The PDK used here is ASAP7 with modified .lib files: the timing, capacitance and power values were changed, while the .lef, .gds and wire RC files are unchanged. All results below are for the modified .lib, and differ from what the original PDK gives.

===== src/rtl/lanectrl_delay_seq.sv =====
// Multi-lane delay-line sequencer: wraps each load/move command in a clock-pause window,
// pulses LOAD/MOVE toward the addressed lane and tracks a saturating tap per lane.
module lanectrl_delay_seq #(
    parameter int NUM_LANES = 4,
    parameter int TAP_W     = 8,
    parameter int MAX_TAP   = 255,
    parameter int INIT_TAP  = 1,
    parameter int PAUSE_CYC = 2,
    localparam int LANE_W   = (NUM_LANES > 1) ? $clog2(NUM_LANES) : 1
) (
    input  logic                       FAB_CLK,
    input  logic                       RESET_N,
    input  logic                       CMD_VALID,
    output logic                       CMD_READY,
    input  logic [LANE_W-1:0]          CMD_LANE,
    input  logic                       CMD_OP,
    input  logic                       CMD_DIR,
    input  logic [TAP_W-1:0]           CMD_STEPS,
    output logic [NUM_LANES-1:0]       DELAY_LINE_SEL,
    output logic                       DELAY_LINE_LOAD,
    output logic                       DELAY_LINE_MOVE,
    output logic                       DELAY_LINE_DIRECTION,
    output logic                       HS_IO_CLK_PAUSE,
    output logic [NUM_LANES*TAP_W-1:0] TAP_VAL,
    output logic [NUM_LANES-1:0]       OUT_OF_RANGE,
    output logic                       DONE
);

    localparam int CNT_W = $clog2(PAUSE_CYC + 1);
    localparam logic [CNT_W-1:0] CNT_LAST = CNT_W'(PAUSE_CYC - 1);
    localparam logic [TAP_W-1:0] TAP_MAX  = TAP_W'(MAX_TAP);
    localparam logic [TAP_W-1:0] TAP_INIT = TAP_W'(INIT_TAP);

    typedef enum logic [2:0] {
        S_IDLE, S_LEAD, S_LOAD, S_MOVE, S_GAP, S_TAIL, S_DONE
    } state_e;

    state_e                            state_q, state_d;
    logic [LANE_W-1:0]                 lane_q, lane_d;
    logic                              op_q, op_d;
    logic                              dir_q, dir_d;
    logic [TAP_W-1:0]                  rem_q, rem_d;
    logic [CNT_W-1:0]                  cnt_q, cnt_d;
    logic [NUM_LANES-1:0][TAP_W-1:0]   tap_q, tap_d;
    logic [NUM_LANES-1:0]              oor_q, oor_d;

    logic [TAP_W-1:0] cur_tap;
    logic             at_limit;
    logic             lane_ok;
    logic             active;

    // Zero-extend before comparing so a power-of-two lane count does not give a constant compare.
    assign lane_ok = 32'(CMD_LANE) < 32'(NUM_LANES);

    // NOTE: every signal gets a default first, so no path leaves it unassigned and no latch is inferred.
    always_comb begin
        state_d  = state_q;
        lane_d   = lane_q;
        op_d     = op_q;
        dir_d    = dir_q;
        rem_d    = rem_q;
        cnt_d    = cnt_q;
        tap_d    = tap_q;
        oor_d    = oor_q;
        cur_tap  = '0;
        DELAY_LINE_MOVE = 1'b0;

        for (int k = 0; k < NUM_LANES; k++) begin
            if (LANE_W'(k) == lane_q) cur_tap = tap_q[k];
        end
        // Saturation is judged on the current tap, before any step is applied.
        at_limit = dir_q ? (cur_tap == TAP_MAX) : (cur_tap == '0);

        unique case (state_q)
            S_IDLE: begin
                if (CMD_VALID) begin
                    lane_d  = CMD_LANE;
                    op_d    = CMD_OP;
                    dir_d   = CMD_DIR;
                    rem_d   = CMD_STEPS;
                    cnt_d   = CNT_LAST;
                    state_d = lane_ok ? S_LEAD : S_DONE;
                end
            end
            S_LEAD: begin
                if (cnt_q == '0) begin
                    cnt_d = CNT_LAST;
                    if (!op_q)              state_d = S_LOAD;
                    else if (rem_q == '0)   state_d = S_TAIL;
                    else                    state_d = S_MOVE;
                end else begin
                    cnt_d = cnt_q - 1'b1;
                end
            end
            S_LOAD: begin
                for (int k = 0; k < NUM_LANES; k++) begin
                    if (LANE_W'(k) == lane_q) begin
                        tap_d[k] = TAP_INIT;
                        oor_d[k] = 1'b0;
                    end
                end
                state_d = S_TAIL;
            end
            S_MOVE: begin
                if (at_limit) begin
                    for (int k = 0; k < NUM_LANES; k++) begin
                        if (LANE_W'(k) == lane_q) oor_d[k] = 1'b1;
                    end
                    state_d = S_TAIL;
                end else begin
                    DELAY_LINE_MOVE = 1'b1;
                    for (int k = 0; k < NUM_LANES; k++) begin
                        if (LANE_W'(k) == lane_q)
                            tap_d[k] = dir_q ? cur_tap + TAP_W'(1) : cur_tap - TAP_W'(1);
                    end
                    rem_d   = rem_q - TAP_W'(1);
                    state_d = S_GAP;
                end
            end
            S_GAP: begin
                state_d = (rem_q != '0) ? S_MOVE : S_TAIL;
            end
            S_TAIL: begin
                if (cnt_q == '0) state_d = S_DONE;
                else             cnt_d   = cnt_q - 1'b1;
            end
            S_DONE: begin
                state_d = S_IDLE;
            end
            default: begin
                state_d = S_IDLE;
            end
        endcase
    end

    // NOTE: sequential state uses nonblocking assignments so every flop samples pre-edge values.
    always_ff @(posedge FAB_CLK) begin
        if (!RESET_N) begin
            state_q <= S_IDLE;
            lane_q  <= '0;
            op_q    <= 1'b0;
            dir_q   <= 1'b0;
            rem_q   <= '0;
            cnt_q   <= '0;
            // NOTE: the tap array is reset deliberately; it mirrors lanes that share this reset.
            tap_q   <= {NUM_LANES{TAP_INIT}};
            oor_q   <= '0;
        end else begin
            state_q <= state_d;
            lane_q  <= lane_d;
            op_q    <= op_d;
            dir_q   <= dir_d;
            rem_q   <= rem_d;
            cnt_q   <= cnt_d;
            tap_q   <= tap_d;
            oor_q   <= oor_d;
        end
    end

    assign active = (state_q == S_LEAD) || (state_q == S_LOAD) || (state_q == S_MOVE) ||
                    (state_q == S_GAP)  || (state_q == S_TAIL);

    always_comb begin
        DELAY_LINE_SEL = '0;
        for (int k = 0; k < NUM_LANES; k++) begin
            if (active && (LANE_W'(k) == lane_q)) DELAY_LINE_SEL[k] = 1'b1;
        end
    end

    assign CMD_READY            = (state_q == S_IDLE) && RESET_N;
    assign HS_IO_CLK_PAUSE      = active;
    assign DELAY_LINE_LOAD      = (state_q == S_LOAD);
    assign DELAY_LINE_DIRECTION = dir_q;
    assign DONE                 = (state_q == S_DONE);
    assign TAP_VAL              = tap_q;
    assign OUT_OF_RANGE         = oor_q;

endmodule

===== config.mk =====
export PLATFORM = asap7
export DESIGN_NAME = lanectrl_delay_seq
export DESIGN_NICKNAME = d
export VERILOG_FILES = /design/src/rtl/lanectrl_delay_seq.sv
export SDC_FILE = /design/constraint.sdc
export NUM_CORES = 1
export LEC_CHECK = 0
export BUFFER_PORTS_ARGS = -buffer_cell BUFx2_ASAP7_75t_R
export CAP_MARGIN = 20
export CORE_MARGIN = 0.75
export CORE_UTILIZATION = 52
export CORNER = TC
export DETAILED_ROUTE_END_ITERATION = 6
export GPL_ROUTABILITY_DRIVEN = 0
export PLACE_DENSITY = 0.78
export SYNTH_ARGS = -nofsm -noshare
export SYNTH_HDL_FRONTEND = slang
export SYNTH_SLANG_ARGS = --single-unit
export TC_NLDM_LIB_FILES = /design/modified/asap7sc7p5t_AO_RVT_TT_nldm_211120.lib /design/modified/asap7sc7p5t_INVBUF_RVT_TT_nldm_220122.lib /design/modified/asap7sc7p5t_OA_RVT_TT_nldm_211120.lib /design/modified/asap7sc7p5t_SIMPLE_RVT_TT_nldm_211120.lib /design/modified/asap7sc7p5t_SEQ_RVT_TT_nldm_220123.lib

===== constraint.sdc =====
# times in ps, capacitances in fF
create_clock -name FAB_CLK -period 500 [get_ports FAB_CLK]
set_clock_uncertainty 5 [all_clocks]
set_input_delay 25 -clock FAB_CLK [delete_from_list [all_inputs] [get_ports FAB_CLK]]
set_output_delay 25 -clock FAB_CLK [all_outputs]
set_load 2 [all_outputs]

===== asap7_excerpts/config.mk =====
# Some lines of asap7/config.mk
# A value set with ?= is a default, which the design's own settings replace.
export DONT_USE_CELLS          = *x1p*_ASAP7* *xp*_ASAP7*
export DONT_USE_CELLS          += SDF* ICG*
export IO_PLACER_H             ?= M4
export IO_PLACER_V             ?= M5
export MIN_ROUTING_LAYER       ?= M2
export MIN_CLK_ROUTING_LAYER   ?= M4
export MAX_ROUTING_LAYER       ?= M7

===== asap7_excerpts/tech.lef =====
# Some lines of asap7/lef/asap7_tech_1x_201209.lef
LAYER M2
  TYPE ROUTING ;
  DIRECTION HORIZONTAL ;
  WIDTH 0.018 ;
  PITCH 0.045 0.036 ;
END M2
LAYER M3
  TYPE ROUTING ;
  DIRECTION VERTICAL ;
  PITCH 0.036 ;
  WIDTH 0.018 ;
END M3
LAYER M4
  TYPE ROUTING ;
  DIRECTION HORIZONTAL ;
  PITCH 0.048 ;
  WIDTH 0.024 ;
END M4
LAYER M5
  TYPE ROUTING ;
  DIRECTION VERTICAL ;
  PITCH 0.048 ;
  WIDTH 0.024 ;
END M5
LAYER M6
  TYPE ROUTING ;
  DIRECTION HORIZONTAL ;
  PITCH 0.064 ;
  WIDTH 0.032 ;
END M6
LAYER M7
  TYPE ROUTING ;
  DIRECTION VERTICAL ;
  PITCH 0.064 ;
  WIDTH 0.032 ;
  TYPE ROUTING ;
  DIRECTION VERTICAL ;
END M7
# Some lines of asap7/lef/asap7sc7p5t_28_R_1x_220121a.lef
SITE asap7sc7p5t
  CLASS CORE ;
  SIZE 0.054 BY 0.270 ;
END asap7sc7p5t

===== asap7_excerpts/setRC.tcl =====
# Some lines of asap7/setRC.tcl
# Resistance in kohm and capacitance in fF, per um of wire. Final timing uses extracted values instead.
set_layer_rc -layer M2 -resistance 4.62311E-02 -capacitance 1.84542E-01
set_layer_rc -layer M3 -resistance 3.63251E-02 -capacitance 1.53955E-01
set_layer_rc -layer M4 -resistance 2.03083E-02 -capacitance 1.89434E-01
set_layer_rc -layer M5 -resistance 1.93005E-02 -capacitance 1.71593E-01
set_layer_rc -layer M6 -resistance 1.18619E-02 -capacitance 1.76146E-01
set_layer_rc -layer M7 -resistance 1.25311E-02 -capacitance 1.47030E-01
set_wire_rc -signal -resistance 3.23151E-02 -capacitance 1.73323E-01
set_wire_rc -clock -resistance 5.13971E-02 -capacitance 1.44549E-01

===== asap7_excerpts/modified/cells.lib =====
/* modified .lib: these are not the original PDK's values */
/* Excerpt of the modified library that the flow read. Cells: for some kinds of gate, the type with
   the most instances after synthesis of run 1. Some cells of the worst setup path after layout of
   run 1 are included. Delay tables are given for some arcs of that path, cut to the rows and
   columns near its slews and loads. Further tables are examples, with their first few index points
   only. All files have the units and conditions of the first. Other cells, attributes and tables
   are omitted. */
/* /design/modified/asap7sc7p5t_AO_RVT_TT_nldm_211120.lib (modified) */
library (asap7sc7p5t_AO_RVT_TT_nldm_211120) {
  delay_model : table_lookup;
  capacitive_load_unit (1,ff);
  leakage_power_unit : "1pW";
  time_unit : "1ps";
  voltage_unit : "1V";
  input_threshold_pct_fall : 50;
  input_threshold_pct_rise : 50;
  nom_voltage : 0.7;
  output_threshold_pct_fall : 50;
  output_threshold_pct_rise : 50;
  slew_lower_threshold_pct_fall : 10;
  slew_lower_threshold_pct_rise : 10;
  slew_upper_threshold_pct_fall : 90;
  slew_upper_threshold_pct_rise : 90;
  lu_table_template (delay_template_7x7_x1) {
    variable_1 : input_net_transition;
    variable_2 : total_output_net_capacitance;
  }
  cell (AO21x1_ASAP7_75t_R) {
    area : 0.08748;
    leakage_power () {
      value : 245.093;
    }
    pin (Y) {
      direction : output;
      function : "(A1 * A2) + (B)";
      timing () {
        related_pin : "A1";
        timing_sense : positive_unate;
        timing_type : combinational;
        cell_rise (delay_template_7x7_x1) {
          index_1 ("5, 10");
          index_2 ("0.72, 1.44, 2.88");
          values ( \
            "24.7379, 29.5933, 38.4161", \
            "26.3816, 31.2347, 40.0494" \
          );
        }
      }
    }
    pin (A1) {
      direction : input;
      capacitance : 0.628308;
      rise_capacitance : 0.628308;
      fall_capacitance : 0.618651;
    }
    pin (A2) {
      direction : input;
      capacitance : 0.644123;
      rise_capacitance : 0.644123;
      fall_capacitance : 0.643659;
    }
    pin (B) {
      direction : input;
      capacitance : 0.644933;
      rise_capacitance : 0.637896;
      fall_capacitance : 0.644933;
    }
  }
}
/* /design/modified/asap7sc7p5t_INVBUF_RVT_TT_nldm_220122.lib (modified) */
library (asap7sc7p5t_INVBUF_RVT_TT_nldm_211120) {
  lu_table_template (delay_template_7x7_x1) {
    variable_1 : input_net_transition;
    variable_2 : total_output_net_capacitance;
  }
  cell (BUFx2_ASAP7_75t_R) {
    area : 0.0729;
    leakage_power () {
      value : 253.752;
    }
    pin (Y) {
      direction : output;
      function : "A";
    }
    pin (A) {
      direction : input;
      capacitance : 0.790733;
      rise_capacitance : 0.790733;
      fall_capacitance : 0.79066;
    }
  }
  cell (BUFx3_ASAP7_75t_R) {
    area : 0.08748;
    pin (Y) {
      direction : output;
      function : "A";
      timing () {
        related_pin : "A";
        timing_sense : positive_unate;
        timing_type : combinational;
        cell_fall (delay_template_7x7_x1) {
          index_1 ("20, 40");
          index_2 ("1.44, 2.88");
          values ( \
            "30.8315, 33.931", \
            "39.52, 42.7806" \
          );
        }
      }
    }
    pin (A) {
      direction : input;
      capacitance : 0.931793;
      rise_capacitance : 0.931793;
      fall_capacitance : 0.931758;
    }
  }
  cell (INVx1_ASAP7_75t_R) {
    area : 0.04374;
    leakage_power () {
      value : 90.5511;
    }
    pin (Y) {
      direction : output;
      function : "!A";
      timing () {
        related_pin : "A";
        timing_sense : negative_unate;
        timing_type : combinational;
        cell_rise (delay_template_7x7_x1) {
          index_1 ("5, 10, 20");
          index_2 ("0.72, 1.44");
          values ( \
            "6.49272, 9.25077", \
            "8.1774, 10.9189", \
            "10.8976, 14.3525" \
          );
        }
      }
    }
    pin (A) {
      direction : input;
      capacitance : 0.929892;
      rise_capacitance : 0.929892;
      fall_capacitance : 0.92947;
    }
  }
}
/* /design/modified/asap7sc7p5t_OA_RVT_TT_nldm_211120.lib (modified) */
library (asap7sc7p5t_OA_RVT_TT_nldm_211120) {
  lu_table_template (delay_template_7x7_x1) {
    variable_1 : input_net_transition;
    variable_2 : total_output_net_capacitance;
  }
  power_lut_template (power_template_7x7_x1) {
    variable_1 : input_transition_time;
    variable_2 : total_output_net_capacitance;
  }
  cell (OA211x2_ASAP7_75t_R) {
    area : 0.11664;
    leakage_power () {
      value : 286.787;
    }
    pin (Y) {
      direction : output;
      function : "(A1 * B * C) + (A2 * B * C)";
      internal_power () {
        related_pin : "C";
        when : "(!A1 * A2 * B)";
        rise_power (power_template_7x7_x1) {
          index_1 ("5, 10, 20");
          index_2 ("1.44, 2.88, 5.76");
          values ( \
            "0.145961, 0.150755, 0.156881", \
            "0.144432, 0.149334, 0.155881", \
            "0.143343, 0.14787, 0.154022" \
          );
        }
      }
    }
    pin (A1) {
      direction : input;
      capacitance : 0.488092;
      rise_capacitance : 0.483123;
      fall_capacitance : 0.488092;
    }
    pin (A2) {
      direction : input;
      capacitance : 0.516908;
      rise_capacitance : 0.516651;
      fall_capacitance : 0.516908;
    }
    pin (B) {
      direction : input;
      capacitance : 0.393812;
      rise_capacitance : 0.393812;
      fall_capacitance : 0.387549;
    }
    pin (C) {
      direction : input;
      capacitance : 0.404454;
      rise_capacitance : 0.404454;
      fall_capacitance : 0.395856;
    }
  }
  cell (OA21x2_ASAP7_75t_R) {
    area : 0.10206;
    pin (Y) {
      direction : output;
      function : "(A1 * B) + (A2 * B)";
      timing () {
        related_pin : "A1";
        timing_sense : positive_unate;
        timing_type : combinational;
        cell_fall (delay_template_7x7_x1) {
          index_1 ("10, 20, 40");
          index_2 ("2.88, 5.76");
          values ( \
            "38.8873, 46.6998", \
            "42.3138, 50.1311", \
            "48.6004, 56.4735" \
          );
        }
      }
    }
    pin (A1) {
      direction : input;
      capacitance : 0.554684;
      rise_capacitance : 0.547145;
      fall_capacitance : 0.554684;
    }
    pin (A2) {
      direction : input;
      capacitance : 0.584891;
      rise_capacitance : 0.583924;
      fall_capacitance : 0.584891;
    }
    pin (B) {
      direction : input;
      capacitance : 0.572654;
      rise_capacitance : 0.572654;
      fall_capacitance : 0.565111;
    }
  }
}
/* /design/modified/asap7sc7p5t_SIMPLE_RVT_TT_nldm_211120.lib (modified) */
library (asap7sc7p5t_SIMPLE_RVT_TT_nldm_211120) {
  lu_table_template (delay_template_7x7_x1) {
    variable_1 : input_net_transition;
    variable_2 : total_output_net_capacitance;
  }
  power_lut_template (power_template_7x7_x1) {
    variable_1 : input_transition_time;
    variable_2 : total_output_net_capacitance;
  }
  cell (AND2x4_ASAP7_75t_R) {
    area : 0.1458;
    pin (Y) {
      direction : output;
      function : "(A * B)";
      timing () {
        related_pin : "B";
        timing_sense : positive_unate;
        timing_type : combinational;
        cell_fall (delay_template_7x7_x1) {
          index_1 ("5, 10, 20");
          index_2 ("2.88, 5.76");
          values ( \
            "18.133, 21.1347", \
            "19.7536, 22.7883", \
            "23.3494, 26.3777" \
          );
        }
      }
    }
    pin (A) {
      direction : input;
      capacitance : 1.57514;
      rise_capacitance : 1.57514;
      fall_capacitance : 1.54022;
    }
    pin (B) {
      direction : input;
      capacitance : 1.51908;
      rise_capacitance : 1.51759;
      fall_capacitance : 1.51908;
    }
  }
  cell (AND3x1_ASAP7_75t_R) {
    area : 0.08748;
    leakage_power () {
      value : 130.988;
    }
    pin (Y) {
      direction : output;
      function : "(A * B * C)";
    }
    pin (A) {
      direction : input;
      capacitance : 0.908223;
      rise_capacitance : 0.907217;
      fall_capacitance : 0.908223;
    }
    pin (B) {
      direction : input;
      capacitance : 0.851643;
      rise_capacitance : 0.851643;
      fall_capacitance : 0.833296;
    }
    pin (C) {
      direction : input;
      capacitance : 0.850527;
      rise_capacitance : 0.850527;
      fall_capacitance : 0.830487;
    }
  }
  cell (FAx1_ASAP7_75t_R) {
    area : 0.20412;
    leakage_power () {
      value : 426.5;
    }
    pin (CON) {
      direction : output;
      function : "(!A * !B) + (!A * !CI) + (!B * !CI)";
      timing () {
        related_pin : "A";
        timing_sense : negative_unate;
        timing_type : combinational;
        cell_rise (delay_template_7x7_x1) {
          index_1 ("5, 10");
          index_2 ("0.72, 1.44");
          values ( \
            "19.4293, 25.1288", \
            "21.0477, 26.8016" \
          );
        }
      }
    }
    pin (SN) {
      direction : output;
      function : "(A * B * !CI) + (A * !B * CI) + (!A * B * CI) + (!A * !B * !CI)";
    }
    pin (A) {
      direction : input;
      capacitance : 2.30197;
      rise_capacitance : 2.29735;
      fall_capacitance : 2.30197;
    }
    pin (B) {
      direction : input;
      capacitance : 2.51585;
      rise_capacitance : 2.51478;
      fall_capacitance : 2.51585;
    }
    pin (CI) {
      direction : input;
      capacitance : 1.88302;
      rise_capacitance : 1.8803;
      fall_capacitance : 1.88302;
    }
  }
  cell (NAND2x1_ASAP7_75t_R) {
    area : 0.08748;
    leakage_power () {
      value : 165.136;
    }
    pin (Y) {
      direction : output;
      function : "(!A) + (!B)";
      timing () {
        related_pin : "B";
        timing_sense : negative_unate;
        timing_type : combinational;
        cell_rise (delay_template_7x7_x1) {
          index_1 ("10, 20");
          index_2 ("0.72, 1.44");
          values ( \
            "14.7349, 19.0945", \
            "19.2972, 24.3309" \
          );
        }
      }
      internal_power () {
        related_pin : "B";
        rise_power (power_template_7x7_x1) {
          index_1 ("5, 10, 20");
          index_2 ("0.72, 1.44, 2.88");
          values ( \
            "0.263697, 0.274187, 0.282683", \
            "0.253323, 0.261542, 0.271048", \
            "0.243061, 0.249314, 0.258786" \
          );
        }
      }
    }
    pin (A) {
      direction : input;
      capacitance : 1.18822;
      rise_capacitance : 1.18822;
      fall_capacitance : 1.14477;
    }
    pin (B) {
      direction : input;
      capacitance : 1.1884;
      rise_capacitance : 1.18661;
      fall_capacitance : 1.1884;
    }
  }
  cell (NOR2x1_ASAP7_75t_R) {
    area : 0.08748;
    leakage_power () {
      value : 122.274;
    }
    pin (Y) {
      direction : output;
      function : "(!A * !B)";
    }
    pin (A) {
      direction : input;
      capacitance : 1.2517;
      rise_capacitance : 1.20468;
      fall_capacitance : 1.2517;
    }
    pin (B) {
      direction : input;
      capacitance : 1.27147;
      rise_capacitance : 1.27147;
      fall_capacitance : 1.26839;
    }
  }
  cell (NOR2x2_ASAP7_75t_R) {
    area : 0.1458;
    pin (Y) {
      direction : output;
      function : "(!A * !B)";
      timing () {
        related_pin : "A";
        timing_sense : negative_unate;
        timing_type : combinational;
        cell_fall (delay_template_7x7_x1) {
          index_1 ("20, 40, 80");
          index_2 ("1.44, 2.88, 5.76");
          values ( \
            "20.108, 24.3105, 31.4728", \
            "26.7184, 32.4272, 41.4308", \
            "35.9403, 43.3094, 55.849" \
          );
        }
      }
    }
    pin (A) {
      direction : input;
      capacitance : 2.41349;
      rise_capacitance : 2.3283;
      fall_capacitance : 2.41349;
    }
    pin (B) {
      direction : input;
      capacitance : 2.56354;
      rise_capacitance : 2.56354;
      fall_capacitance : 2.5544;
    }
  }
  cell (OR2x2_ASAP7_75t_R) {
    area : 0.08748;
    leakage_power () {
      value : 324.402;
    }
    pin (Y) {
      direction : output;
      function : "(A) + (B)";
    }
    pin (A) {
      direction : input;
      capacitance : 0.760075;
      rise_capacitance : 0.743187;
      fall_capacitance : 0.760075;
    }
    pin (B) {
      direction : input;
      capacitance : 0.781146;
      rise_capacitance : 0.781146;
      fall_capacitance : 0.779338;
    }
  }
  cell (OR5x1_ASAP7_75t_R) {
    area : 0.11664;
    pin (Y) {
      direction : output;
      function : "(A) + (B) + (C) + (D) + (E)";
      timing () {
        related_pin : "A";
        timing_sense : positive_unate;
        timing_type : combinational;
        cell_fall (delay_template_7x7_x1) {
          index_1 ("20, 40");
          index_2 ("0.72, 1.44, 2.88");
          values ( \
            "34.1129, 38.0201, 44.2635", \
            "38.7555, 42.5164, 48.7392" \
          );
        }
      }
    }
    pin (A) {
      direction : input;
      capacitance : 0.774992;
      rise_capacitance : 0.774992;
      fall_capacitance : 0.772946;
    }
    pin (B) {
      direction : input;
      capacitance : 0.7045;
      rise_capacitance : 0.687234;
      fall_capacitance : 0.7045;
    }
    pin (C) {
      direction : input;
      capacitance : 0.702009;
      rise_capacitance : 0.684248;
      fall_capacitance : 0.702009;
    }
    pin (D) {
      direction : input;
      capacitance : 0.702954;
      rise_capacitance : 0.685561;
      fall_capacitance : 0.702954;
    }
    pin (E) {
      direction : input;
      capacitance : 0.758916;
      rise_capacitance : 0.740263;
      fall_capacitance : 0.758916;
    }
  }
  cell (XNOR2x2_ASAP7_75t_R) {
    area : 0.16038;
    leakage_power () {
      value : 342.979;
    }
    pin (Y) {
      direction : output;
      function : "(A * B) + (!A * !B)";
      timing () {
        related_pin : "A";
        timing_sense : positive_unate;
        timing_type : combinational;
        when : "B";
        cell_rise (delay_template_7x7_x1) {
          index_1 ("5, 10");
          index_2 ("1.44, 2.88");
          values ( \
            "20.5566, 24.0258", \
            "21.6404, 25.1092" \
          );
        }
      }
    }
    pin (A) {
      direction : input;
      capacitance : 1.17691;
      rise_capacitance : 1.17176;
      fall_capacitance : 1.17691;
    }
    pin (B) {
      direction : input;
      capacitance : 1.13782;
      rise_capacitance : 1.13782;
      fall_capacitance : 1.01128;
    }
  }
}
/* /design/modified/asap7sc7p5t_SEQ_RVT_TT_nldm_220123.lib (modified) */
library (asap7sc7p5t_SEQ_RVT_TT_nldm_220123) {
  lu_table_template (delay_template_7x7) {
    variable_1 : input_net_transition;
    variable_2 : total_output_net_capacitance;
  }
  power_lut_template (passive_power_template_7x1) {
    variable_1 : input_transition_time;
  }
  cell (DFFHQNx1_ASAP7_75t_R) {
    area : 0.2916;
    leakage_power () {
      value : 268.792;
    }
    pin (QN) {
      direction : output;
      function : "IQN";
    }
    pin (CLK) {
      direction : input;
      capacitance : 0.645641;
      rise_capacitance : 0.645275;
      fall_capacitance : 0.645641;
      internal_power () {
        when : "(!D * !QN)";
        fall_power (passive_power_template_7x1) {
          index_1 ("5, 10");
          values ( \
            "0.504977, 0.501956" \
          );
        }
      }
    }
    pin (D) {
      direction : input;
      capacitance : 0.759998;
      rise_capacitance : 0.759998;
      fall_capacitance : 0.75576;
    }
    ff (IQN,IQNN) {
      clocked_on : "CLK";
      next_state : "!D";
    }
  }
  cell (DFFHQNx2_ASAP7_75t_R) {
    area : 0.30618;
    pin (QN) {
      direction : output;
      function : "IQN";
      timing () {
        related_pin : "CLK";
        timing_sense : non_unate;
        timing_type : rising_edge;
        cell_fall (delay_template_7x7) {
          index_1 ("80, 160");
          index_2 ("2.88, 5.76, 11.52, 23.04");
          values ( \
            "93.755, 104.562, 120.36, 145.762", \
            "105.711, 116.51, 132.306, 157.649" \
          );
        }
      }
    }
    pin (CLK) {
      direction : input;
      capacitance : 0.645808;
      rise_capacitance : 0.645808;
      fall_capacitance : 0.645342;
    }
    pin (D) {
      direction : input;
      capacitance : 0.760279;
      rise_capacitance : 0.760279;
      fall_capacitance : 0.755989;
    }
    ff (IQN,IQNN) {
      clocked_on : "CLK";
      next_state : "!D";
    }
  }
}

# results with the modified .lib
# After elaboration in Yosys (flattened, before gate mapping)
# Index checks and enable logic that the tools add are counted.
[word_totals]
out_inout_bits = 46
input_bits = 15
ff_bits = 53
[classes]
addsub = 4
n_reduce_logical = 30
n_eq_ne = 24
n_mux = 47
[ops]
columns = ["op", "n"]
rows = [
  ["8-bit 2-to-1 mux", 15],
  ["32-bit one-hot mux with 2 select lines", 1],
  ["32-bit 2-to-1 mux", 1],
  ["4-bit AND reduction", 8],
  ["3-bit 2-to-1 mux", 6],
  ["3-bit one-hot mux with 6 select lines", 1],
  ["8-bit logical NOT", 2],
  ["1-bit 2-to-1 mux", 16],
  ["2-bit by 1-bit != test with 1-bit output (second input constant)", 8],
  ["8-bit one-hot mux with 2 select lines", 1],
  ["8-bit by 1-bit subtractor with 8-bit output (second input constant)", 2],
  ["2-bit != test (second input constant)", 6],
  ["3-bit equality test (second input constant)", 3],
  ["3-bit AND reduction", 3],
  ["8-bit by 1-bit adder with 8-bit output (second input constant)", 1],
  ["8-bit equality test (second input constant)", 1],
  ["4-bit one-hot mux with 2 select lines", 1],
  ["8-bit nonzero test", 1],
  ["3-bit by 2-bit equality test with 1-bit output (second input constant)", 2],
  ["2-bit 2-to-1 mux", 3],
  ["2-bit one-hot mux with 3 select lines", 1],
  ["1-bit logical AND", 5],
  ["2-bit equality test (first input constant)", 2],
  ["2-bit logical NOT", 2],
  ["9 further kinds", 13],
]

# Logic depth before layout (Yosys ltp)
# Gate-level depths: netlist of run 1.
[depth]
ltp_word = 10
mapped_depth = 13
ltp_nobuf = 11

# Worst setup path after synthesis of run 1
# No wires, ideal clock.
[synth_path]
path_type = "flip-flop to flip-flop"
from = "register lane_q[1]"
to = "register rem_q[3]"
slack_ps = -50.8
t_required_ps = 471.3
path_stages_with_launch = 13
period_less_slack_ps = 550.8
n_path_buf = 4
t_arrival_ps = 522.1
path_cell_list = "DFFHQNx1 > BUFx6f > BUFx12f > NAND2x1 > OA211x2 > NOR2x2 > OR4x1 > OA21x2 > BUFx6f > AOI22x1 > BUFx6f > OA21x2 > OA21x2"
[synth_via]
elab_chain_cells = 9
elab_cells_between_ends = 13
classes_between = "eq/ne (5); mux (5); reduce/logical (3)"
[synth_rtl]
columns = ["element", "line", "text"]
rows = [
  ["from (decl)", "39", "logic [LANE_W-1:0] lane_q, lane_d;"],
  ["from (signal assigned)", "150", "lane_q <= lane_d;"],
  ["2-bit logical NOT", "69", "if (LANE_W'(k) == lane_q) cur_tap = tap_q[k];"],
  ["8-bit 2-to-1 mux (3 in a row)", "69", ""],
  ["8-bit 2-to-1 mux *", "69", ""],
  ["8-bit equality test or 8-bit logical NOT (tied branches)", "72", "at_limit = dir_q ? (cur_tap == TAP_MAX) : (cur_tap == '0);"],
  ["1-bit 2-to-1 mux *", "72", ""],
  ["2-bit != test (no line) *", "--", ""],
  ["3-bit AND reduction (no line) *", "--", ""],
  ["to (signal assigned)", "153", "rem_q <= rem_d;"],
  ["to (decl)", "42", "logic [TAP_W-1:0] rem_q, rem_d;"],
]
# Mark *: on every way between the ends. The rest lies on a longest branch, timed or not.
# A chain may end at the register's enable or synchronous reset.

# Worst setup path after layout of run 1
[layout_path]
from = "register lane_q[1]"
to = "output DELAY_LINE_MOVE"
[layout_via]
elab_chain_cells = 9
elab_cells_between_ends = 13
classes_between = "eq/ne (4); mux (7); reduce/logical (2)"
[layout_rtl]
columns = ["element", "line", "text"]
rows = [
  ["2-bit logical NOT", "69", ""],
  ["8-bit 2-to-1 mux (3 in a row)", "69", ""],
  ["8-bit 2-to-1 mux *", "69", ""],
  ["8-bit equality test or 8-bit logical NOT (tied branches)", "72", ""],
  ["1-bit 2-to-1 mux *", "72", ""],
  ["1-bit 2-to-1 mux *", "105", "if (at_limit) begin"],
  ["1-bit 2-to-1 mux *", "74", "unique case (state_q)"],
  ["to (decl)", "21", "output logic DELAY_LINE_MOVE,"],
]
# Marked as above.

# Use of the excerpt's cells after synthesis of run 1
[synth_cell_usage]
columns = ["cell", "n", "area_um2"]
rows = [
  ["INVx1", 55, 2.406],
  ["DFFHQNx1", 53, 15.455],
  ["OA211x2", 36, 4.199],
  ["OA21x2", 34, 3.470],
  ["NAND2x1", 32, 2.799],
  ["AND3x1", 30, 2.624],
  ["AO21x1", 26, 2.274],
  ["BUFx2", 20, 1.458],
  ["NOR2x1", 18, 1.575],
  ["OR2x2", 10, 0.875],
  ["XNOR2x2", 8, 1.283],
  ["BUFx3", 6, 0.525],
  ["OR5x1", 3, 0.350],
  ["FAx1", 1, 0.204],
  ["NOR2x2", 1, 0.146],
  ["types not in the excerpt (21)", 94, 11.241],
  ["total", 427, 50.884],
]

# Worst setup path after layout of run 1, arc by arc
# Extracted parasitics: loads include the wires, and delays are computed at the effective capacitance, not at the whole load.
[layout_path_start]
path_type = "flip-flop to output port"
launch_clk_at_ps = 97.9
[layout_path_arcs]
columns = ["cell", "pins", "edges", "wire_delay_in_ps", "in_slew_ps", "fanout", "load_cap_fF", "arc_delay_ps", "out_arrival_ps"]
rows = [
  ["DFFHQNx2", "CLK to QN", "rise to fall", 0.0, 85.5, 5, 8.93, 113.7, 211.6],
  ["BUFx6f", "A to Y", "fall to fall", 0.2, 61.8, 6, 5.72, 47.7, 259.4],
  ["NAND2x1", "B to Y", "fall to rise", 0.6, 18.7, 1, 0.49, 17.1, 277.1],
  ["OA211x2", "B to Y", "rise to rise", 0.0, 26.2, 5, 6.81, 61.0, 338.2],
  ["NOR2x2", "A to Y", "rise to fall", 1.1, 52.4, 2, 2.40, 33.7, 372.9],
  ["OR5x1", "A to Y", "fall to fall", 0.2, 33.5, 1, 0.77, 37.5, 410.5],
  ["OA21x2", "A1 to Y", "fall to fall", 0.1, 14.0, 3, 5.49, 46.8, 457.4],
  ["BUFx3", "A to Y", "fall to fall", 1.1, 35.5, 2, 2.82, 40.6, 499.0],
  ["AND2x4", "B to Y", "fall to fall", 0.2, 16.7, 1, 2.43, 21.5, 520.7],
  ["BUFx6f", "A to Y", "fall to fall", 0.5, 12.4, 1, 2.35, 25.3, 546.5],
]
[layout_capture]
t_arrival_ps = 546.9
t_required_ps = 470.0
slack_ps = -76.9

# results with the modified .lib
==> results.cfg, run 1 <==
[yosys]
synth_warnings = 1
syn_area_sq_um = 50.9
async_flop_share_pct = 0
yosys.cell_types.count = 36
ys.flop_type = DFFHQNx1
synth_cells = 427
syn_nets = 443
ys_ff_latch = 53
ys_seq_area_share_pct = 30.4
avgSynthCellArea_sq_um = 0.119

[setup_path]
cpPeakStageDelay_ps = 114
crit_family = flip-flops
cp.arrival_ps = 547
start_kind = flop
critPathMostFrequentCell = BUFx6f
slowest_stage = DFFHQNx2
worstSetupPathType = flop to output pin
path_cells = BUFx6f -> NAND2x1 -> OA211x2 -> NOR2x2 -> OR5x1 -> OA21x2 -> BUFx3 -> AND2x4 -> BUFx6f
required_ps = 470
path_buf_inv = 3
crit_fanout = 6
end_kind = output pin

[global_route]
grt_pass1_wl_microns = 1890
grt_max_degree = 29
gr-total-overflow = 0
grt_pass1_vias = 4112
grt_usage_pct = 11.4

[finish]
antenna_cells = 0
fin_nets = 560
drive_gt1_share_pct = 51.7
final_design_area_no_fill_sq_um = 63.4
final_core_util_pct = 66.0
syn_to_final_growth_pct = 24.5

[place]
io_buffers = 60
hpwl_microns = 845
pre_cts_ws_ps = -38.6
placed_area_sq_um = 59.1

[drt]
wirelength_microns = 1180
drc = 0
via_count = 4396
ant_nets = 0
wire_per_inst_microns = 1.91
viasPerCell = 7.12
first_iter_violations = 66
firstDrtPassIters = 4

[sta]
finalCritPeriodShare_pct = 115
finalMaxSlewViolations = 0
setup_tns_ps = -2398
setup_slack_ps = -76.9
setup-violations-final = 46
grt_setup_unrepaired = true
min_period_ps = 577
tightest_slew_ps = 131
max_freq_mhz = 1730
slew_headroom_pct = 58.9
finalHoldViolations = 0

[clock_tree]
clockRootBuffer = BUFx2
cts_buffer_depth = 2
clkTransAtPathRegs_ps = 86
cts.sinks = 53
numCtsBuffers = 5
clk_latency_ps = 100
tritoncts = done
cts-htree-levels = 2

[floorplanning]
die_area_sq_um = 130
ios = 61
initial_core_util_pct = 53.0
die_width_microns = 11.4
die_h_microns = 11.4
rows = 36
core_area_sq_um = 96.1

[power]
leakage_nw = 113
max-vdd-ir-drop_mv = 3.67
cellPowerDensity_nw_per_um2 = 9310

[status]
outcome = finished, violations left
violations = setup timing

[worst_hold_path]
hold_path_class = primary input to flop

[job]
max-cap-violations = 0
[cell families (layout without fill, tap and decap cells)]
family / count (synthesis) / count (layout) / synth area share, %
compound gates: 136 / 136 / 31.0
xor+xnor: 9 / 9 / 2.84
fa+ha+maj: 1 / 1 / 0.401
buf+inv: 86 / 204 / 10.1
flops: 53 / 53 / 30.4
simple gates: 142 / 142 / 25.2
[report_power, final]
part           total (mW)  internal [mW]  switching (mW)
clock              0.0687         0.0162          0.0526
sequential          0.150          0.131          0.0188
combinational       0.371          0.170           0.201
[Yosys cell counts (3+ instances only)]
library cell	count	area (sq um)
OA211x2	36	4.20
AOI211x1	4	0.700
NAND2x1	32	2.80
DFFHQNx1	53	15.5
OAI21x1	13	1.52
OA21x2	34	3.47
AO21x1	26	2.27
OR5x1	3	0.350
BUFx6f	3	0.437
AOI22x1	4	0.583
BUFx2	20	1.46
NOR2x1	18	1.57
AND2x2	29	2.54
OR4x1	8	0.816
AOI21x1	7	0.816
OR2x2	10	0.875
BUFx3	6	0.525
OR3x1	5	0.437
AO211x2	4	0.933
INVx1	55	2.41
AND4x1	4	0.408
XNOR2x2	8	1.28
AND3x1	30	2.62
[cell usage in the layout, fill, tap and decap left out, types with 17 or more instances in the layout]
cell and instances:
AND2x2 28, AND3x1 30, AO21x1 26, BUFx2 85, BUFx3 45, DFFHQNx1 52, INVx1 52, NAND2x1 29
NOR2x1 17, OA211x2 36, OA21x2 34
[layer usage]
metal | track usage (%) | vias to the layer above | wire, microns
M1 | - | 1694 | -
M2 | 25.1 | 2342 | 412
M3 | 25.4 | 324 | 615
M4 | 2.49 | 36 | 127
M5 | 1.89 | 0 | 24
M6 | 0 | 0 | 0
M7 | 0 | - | 0
[registers in the layout, indices dropped and copies added (netlist names)]
| signal | cells |
|---|---|
| OUT_OF_RANGE | 4 |
| TAP_VAL | 32 |
| rem_q | 8 |
| lane_q | 2 |
| cnt_q | 2 |
| DELAY_LINE_DIRECTION | 1 |
| state_q | 3 |
| op_q | 1 |
[worst reg2reg max path: stages (launching register included)]
cell and delay (ps):
DFFHQNx2 114, BUFx6f 48, NAND2x1 18, OA211x2 61, NOR2x2 35, OR5x1 38, OA21x2 47, BUFx6f 39
AOI22x1 41, BUFx6f 50, AO21x1 27, OA211x2 37
[worst paths after layout]
| check | start | end | slack (ps) | depth (start not counted) |
|---|---|---|---|---|
| worst max-delay path | lane_q[1] | DELAY_LINE_MOVE | -77 | 9 |
| worst min-delay path | CMD_STEPS[5] | rem_q[5] | 3 | 5 |
| worst max register to register | lane_q[1] | rem_q[0] | -74 | 11 |
| worst min register to register | cnt_q[1] | cnt_q[1] | 73 | 2 |
[per-stage QoR]
stage	hold WS, ps	std cells	total power [mW]
2_1_floorplan	49.9	427	0.443
3_3_place_gp	70.9	573	0.498
3_5_place_dp	72.5	573	0.502
4_1_cts	2.92	614	0.586
5_1_grt	1.75	617	0.607
6_report	2.60	617	0.590
[final cells by class]
class                      count  area [sq um]
clock buffer                   7         0.612
clock inverter                 1        0.0729
fill                         526          32.7
inverter                      56          2.51
multi-input combinational    288          30.6
sequential                    53          15.5
tap                           72          2.10
timing repair buffer         140          12.0
[timing repair]
| action | in CTS | in global routing |
|---|---|---|
| gates resized for setup | 20 | 1 |
| endpoints found under the setup margin | 42 | 46 |
| gates cloned | 3 | 0 |
| hold endpoints to repair | 15 | 1 |
| pin swaps | 28 | 33 |
| setup buffers | 11 | 2 |
| hold buffers | 19 | 1 |
No activity file was read; power rests on OpenSTA's default activity.
==> run 2, diff against run 1 <==
--- a/config.mk
+++ b/config.mk
@@ -12,7 +12,7 @@
 export CORNER = TC
 export DETAILED_ROUTE_END_ITERATION = 6
 export GPL_ROUTABILITY_DRIVEN = 0
-export PLACE_DENSITY = 0.78
+export PLACE_DENSITY_LB_ADDON = 0.2
 export SYNTH_ARGS = -nofsm -noshare
 export SYNTH_HDL_FRONTEND = slang
 export SYNTH_SLANG_ARGS = --single-unit
# results with the modified .lib
==> results.cfg, run 2 (same netlist as run 1, synthesis figures left out) <==
[status]
outcome = finished, violations left
violations = setup timing

[power]
cellPowerDensity_nw_per_um2 = 9230
leakage_nw = 109
max-vdd-ir-drop_mv = 3.00
power.total_uw = 578

[sta]
finalMaxSlewViolations = 0
max_freq_mhz = 1750
grt_setup_unrepaired = true
finalHoldViolations = 0
tightest_slew_ps = 146
whs_ps = 8.52
setup-violations-final = 42
finalCritPeriodShare_pct = 114
setup_slack_ps = -70.4
slew_headroom_pct = 54.4
min_period_ps = 570

[drt]
wl_m3_microns = 593
first_iter_violations = 98
wl_m4_microns = 110
wire_per_inst_microns = 1.89
wirelength_microns = 1160
ant_nets = 0
viasPerCell = 7.02
drc = 0
firstDrtPassIters = 4
m2Wirelength_microns = 409
via_count = 4298

[finish]
syn_to_final_growth_pct = 23.2
final_cell_mix = BUFx2 (93), DFFHQNx1 (52), INVx1 (52), OA211x2 (36), BUFx3 (35)
stdcell_count = 612
drive_gt1_share_pct = 51.5
antenna_cells = 0
final_design_area_no_fill_sq_um = 62.7
layout_commonest_cell = BUFx2
largest_register_ffs = 32
fin_nets = 555

[clock_tree]
clkTransAtPathRegs_ps = 83
clockRootBuffer = BUFx2
numCtsBuffers = 5
clk_latency_ps = 103
cts.sinks = 53
tritoncts = done
cts-htree-levels = 2
cts_buffer_depth = 2

[floorplanning]
ios = 61
rows = 36
core_area_sq_um = 96.1
die_h_microns = 11.4
initial_core_util_pct = 53.0
die_width_microns = 11.4
die_area_sq_um = 130

[worst_hold_path]
hold_path_class = primary input to flop

[job]
max-cap-violations = 0

[setup_path]
path_cells = BUFx12f -> NAND2x2 -> OA211x2 -> OR4x1 -> OR5x1 -> OA21x2 -> BUFx6f -> AND2x2 -> BUFx3
required_ps = 470
worstSetupPathType = flop to output pin
cpPeakStageDelay_ps = 99
path_buf_inv = 3
start_kind = flop
crit_family = simple AND/OR/NAND/NOR gates
slowest_stage = DFFHQNx2
end_kind = output pin
crit_fanout = 19
cp.arrival_ps = 540

[global_route]
grt_max_degree = 28
gr-total-overflow = 0
grt_usage_pct = 11.0
grt_pass1_vias = 3867
grt_pass1_wl_microns = 1800

[place]
placed_area_sq_um = 58.9
io_buffers = 60
numPlacedInstances = 570
hpwl_microns = 834
## run 2: layout make-up
cell class	instances	area (sq um)
inverter	56	2.51
multi-input combinational	288	30.6
clock buffer	6	0.539
sequential	53	15.5
clock inverter	2	0.146
fill	564	33.4
tap	72	2.10
timing repair buffer	135	11.3
## run 2: final timing paths
check                                 start               to  slack (ps)  cells after the start
worst max-delay path              lane_q[1]  DELAY_LINE_MOVE         -70                      9
worst min-delay path            CMD_LANE[1]        lane_q[1]           9                      4
worst max register to register    lane_q[1]       TAP_VAL[5]         -70                     11
worst min register to register     cnt_q[1]         cnt_q[1]          71                      2
## run 2: worst register-to-register path: stages, from the launching register on
cell,delay [ps]
DFFHQNx2,99
BUFx12f,45
NAND2x2,21
OA211x2,73
OR4x1,43
OR5x1,40
OA21x2,35
BUFx3,47
OAI21x1,44
BUFx3,52
AND2x2,23
OA21x2,28
## run 2: what timing repair did
item,4_1_cts,5_1_grt
pin swaps,1,1
cloned,1,0
hold endpoints to repair,18,5
gates resized for setup,6,9
setup endpoints to repair,46,46
hold buffers,24,5
setup buffers,4,0
## run 2: power by group
| part | total (mW) | leakage (nW) | switching (mW) | internal, mW |
|---|---|---|---|---|
| Clock | 0.0695 | 1.35 | 0.0538 | 0.0156 |
| Sequential | 0.149 | 13.7 | 0.0175 | 0.131 |
| Combinational | 0.360 | 94.1 | 0.197 | 0.163 |
## run 2: per-layer routing
metal | vias up | GRT usage (%) | share of wire, %
M4 | 58 | 2.27 | 9.5
M2 | 2288 | 24.0 | 35
M7 | - | 0 | 0
M5 | 2 | 2.92 | 3.7
M6 | 0 | 0 | 0
M1 | 1684 | - | -
M3 | 266 | 23.7 | 51
## run 2: per-stage QoR
step                worst slack, ps  utilization, %  setup TNS (ps)
floorplan                     -49.0               -            -868
global placement              -40.5            61.3            -804
detailed placement            -48.8            61.3           -1112
CTS                           -69.6            64.5           -2041
global route                  -81.1            65.3           -2521
finish                        -70.4            65.3           -2197
==> run 3, diff against run 2 <==
--- a/config.mk
+++ b/config.mk
@@ -8,7 +8,7 @@
 export BUFFER_PORTS_ARGS = -buffer_cell BUFx2_ASAP7_75t_R
 export CAP_MARGIN = 20
 export CORE_MARGIN = 0.75
-export CORE_UTILIZATION = 52
+export CORE_UTILIZATION = 50
 export CORNER = TC
 export DETAILED_ROUTE_END_ITERATION = 6
 export GPL_ROUTABILITY_DRIVEN = 0
# results with the modified .lib
==> results.cfg, run 3 (same netlist as run 1, synthesis figures left out) <==
[status]
violations = setup timing
outcome = finished, violations left

[setup_path]
slowest_stage = DFFHQNx2
crit_fanout = 5
path_buf_inv = 3
worstSetupPathType = flop to output pin
crit_family = simple AND/OR/NAND/NOR gates
end_kind = output pin
start_kind = flop
path_cells = BUFx3 -> NAND2x1 -> OA211x2 -> NOR2x2 -> OR5x1 -> OA21x2 -> BUFx3 -> AND2x2 -> BUFx6f
required_ps = 470
cp.arrival_ps = 544
critPathMostFrequentCell = BUFx3
cpPeakStageDelay_ps = 107

[sta]
min_period_ps = 574
max_freq_mhz = 1740
setup-violations-final = 45
grt_setup_unrepaired = true
finalMaxSlewViolations = 0
setup_tns_ps = -2212
slew_headroom_pct = 64.7
whs_ps = 2.68
finalCritPeriodShare_pct = 115
tightest_slew_ps = 113
setup_slack_ps = -74.3
finalHoldViolations = 0

[drt]
viasPerCell = 6.84
firstDrtPassIters = 4
wirelength_microns = 1130
drc = 0
first_iter_violations = 73
ant_nets = 0
wire_per_inst_microns = 1.84
via_count = 4207

[finish]
layout_commonest_cell = BUFx2
fin_nets = 556
syn_to_final_growth_pct = 23.7
final_cell_mix = BUFx2 (85), INVx1 (53), DFFHQNx1 (52), BUFx3 (45), OA211x2 (36)
stdcell_count = 615
antenna_cells = 0
largest_register_ffs = 32
drive_gt1_share_pct = 51.4

[place]
numPlacedInstances = 579
io_buffers = 60
hpwl_microns = 843
pre_cts_ws_ps = -44.3

[floorplanning]
die_width_microns = 11.6
die_area_sq_um = 134
die_h_microns = 11.6
initial_core_util_pct = 50.7
ios = 61
rows = 37
core_area_sq_um = 100

[power]
leakage_nw = 111
power.total_uw = 583
max-vdd-ir-drop_mv = 2.88
cellPowerDensity_nw_per_um2 = 9270

[clock_tree]
clkTransAtPathRegs_ps = 85
cts-htree-levels = 2
clockRootBuffer = BUFx2
cts_buffer_depth = 2
tritoncts = done
cts.sinks = 53
numCtsBuffers = 5
clk_latency_ps = 99

[global_route]
grt_usage_pct = 10.4
gr-total-overflow = 0
grt_max_degree = 28
grt_pass1_wl_microns = 1830
grt_pass1_vias = 4078

[job]
max-cap-violations = 0

[worst_hold_path]
hold_path_class = primary input to flop
-- run 3: changes by cell type in the layout (fill, tap and decap cells not counted), sizes merged --
cell / previous run / this run
INV: 58 / 57
BUF: 141 / 143
-- run 3: layer usage --
| metal | wire (microns) | track usage, % | vias to the layer above |
|---|---|---|---|
| M2 | 423 | 23.0 | 2235 |
| M1 | - | - | 1685 |
| M7 | 0 | 0 | - |
| M6 | 0 | 0 | 0 |
| M4 | 99 | 2.38 | 50 |
| M3 | 578 | 22.1 | 237 |
| M5 | 32 | 2.53 | 0 |
-- run 3: final cells by class --
type                       count  area [sq um]
tap                           74          2.16
sequential                    53          15.5
multi-input combinational    288          30.7
timing repair buffer         136          11.4
clock buffer                   7         0.612
fill                         572          37.4
clock inverter                 1        0.0729
inverter                      56          2.51
-- run 3: where the power goes --
group | internal [mW] | switching (mW)
clock | 0.0161 | 0.0511
combinational | 0.168 | 0.199
sequential | 0.131 | 0.0181
total | 0.315 | 0.268
-- run 3: path summary, 6_finish.rpt --
check	startpoint	endpoint	slack [ps]	cells past startpoint
worst max-delay path	lane_q[1]	DELAY_LINE_MOVE	-74	9
worst min-delay path	CMD_STEPS[5]	rem_q[5]	3	5
worst max register to register	lane_q[1]	rem_q[7]	-67	11
worst min register to register	cnt_q[1]	cnt_q[1]	69	2
-- run 3: through the flow --
step           util [%]  area (sq um)
3_5_place_dp       59.2          59.4
3_3_place_gp       59.2          59.4
2_1_floorplan         -          51.2
5_1_grt            62.7          62.9
4_1_cts            62.4          62.6
6_report           62.7          62.9
-- run 3: timing repair --
| item | 4_1_cts | 5_1_grt |
|---|---|---|
| endpoints found under the hold margin | 15 | 0 |
| setup buffers | 7 | 0 |
| gates cloned | 2 | 0 |
| hold buffers | 19 | 0 |
| pin swaps | 15 | 30 |
| endpoints found under the setup margin | 45 | 46 |
| gates resized for setup | 10 | 8 |
-- run 3: worst reg2reg max path, stage by stage, from the launching register on --
cell and delay (ps):
DFFHQNx2 107, BUFx3 49, NAND2x1 25, OA211x2 59
NOR2x2 33, OR5x1 38, OA21x2 47, BUFx6f 39
AOI22x1 41, BUFx6f 47, OA21x2 34, OA21x2 29
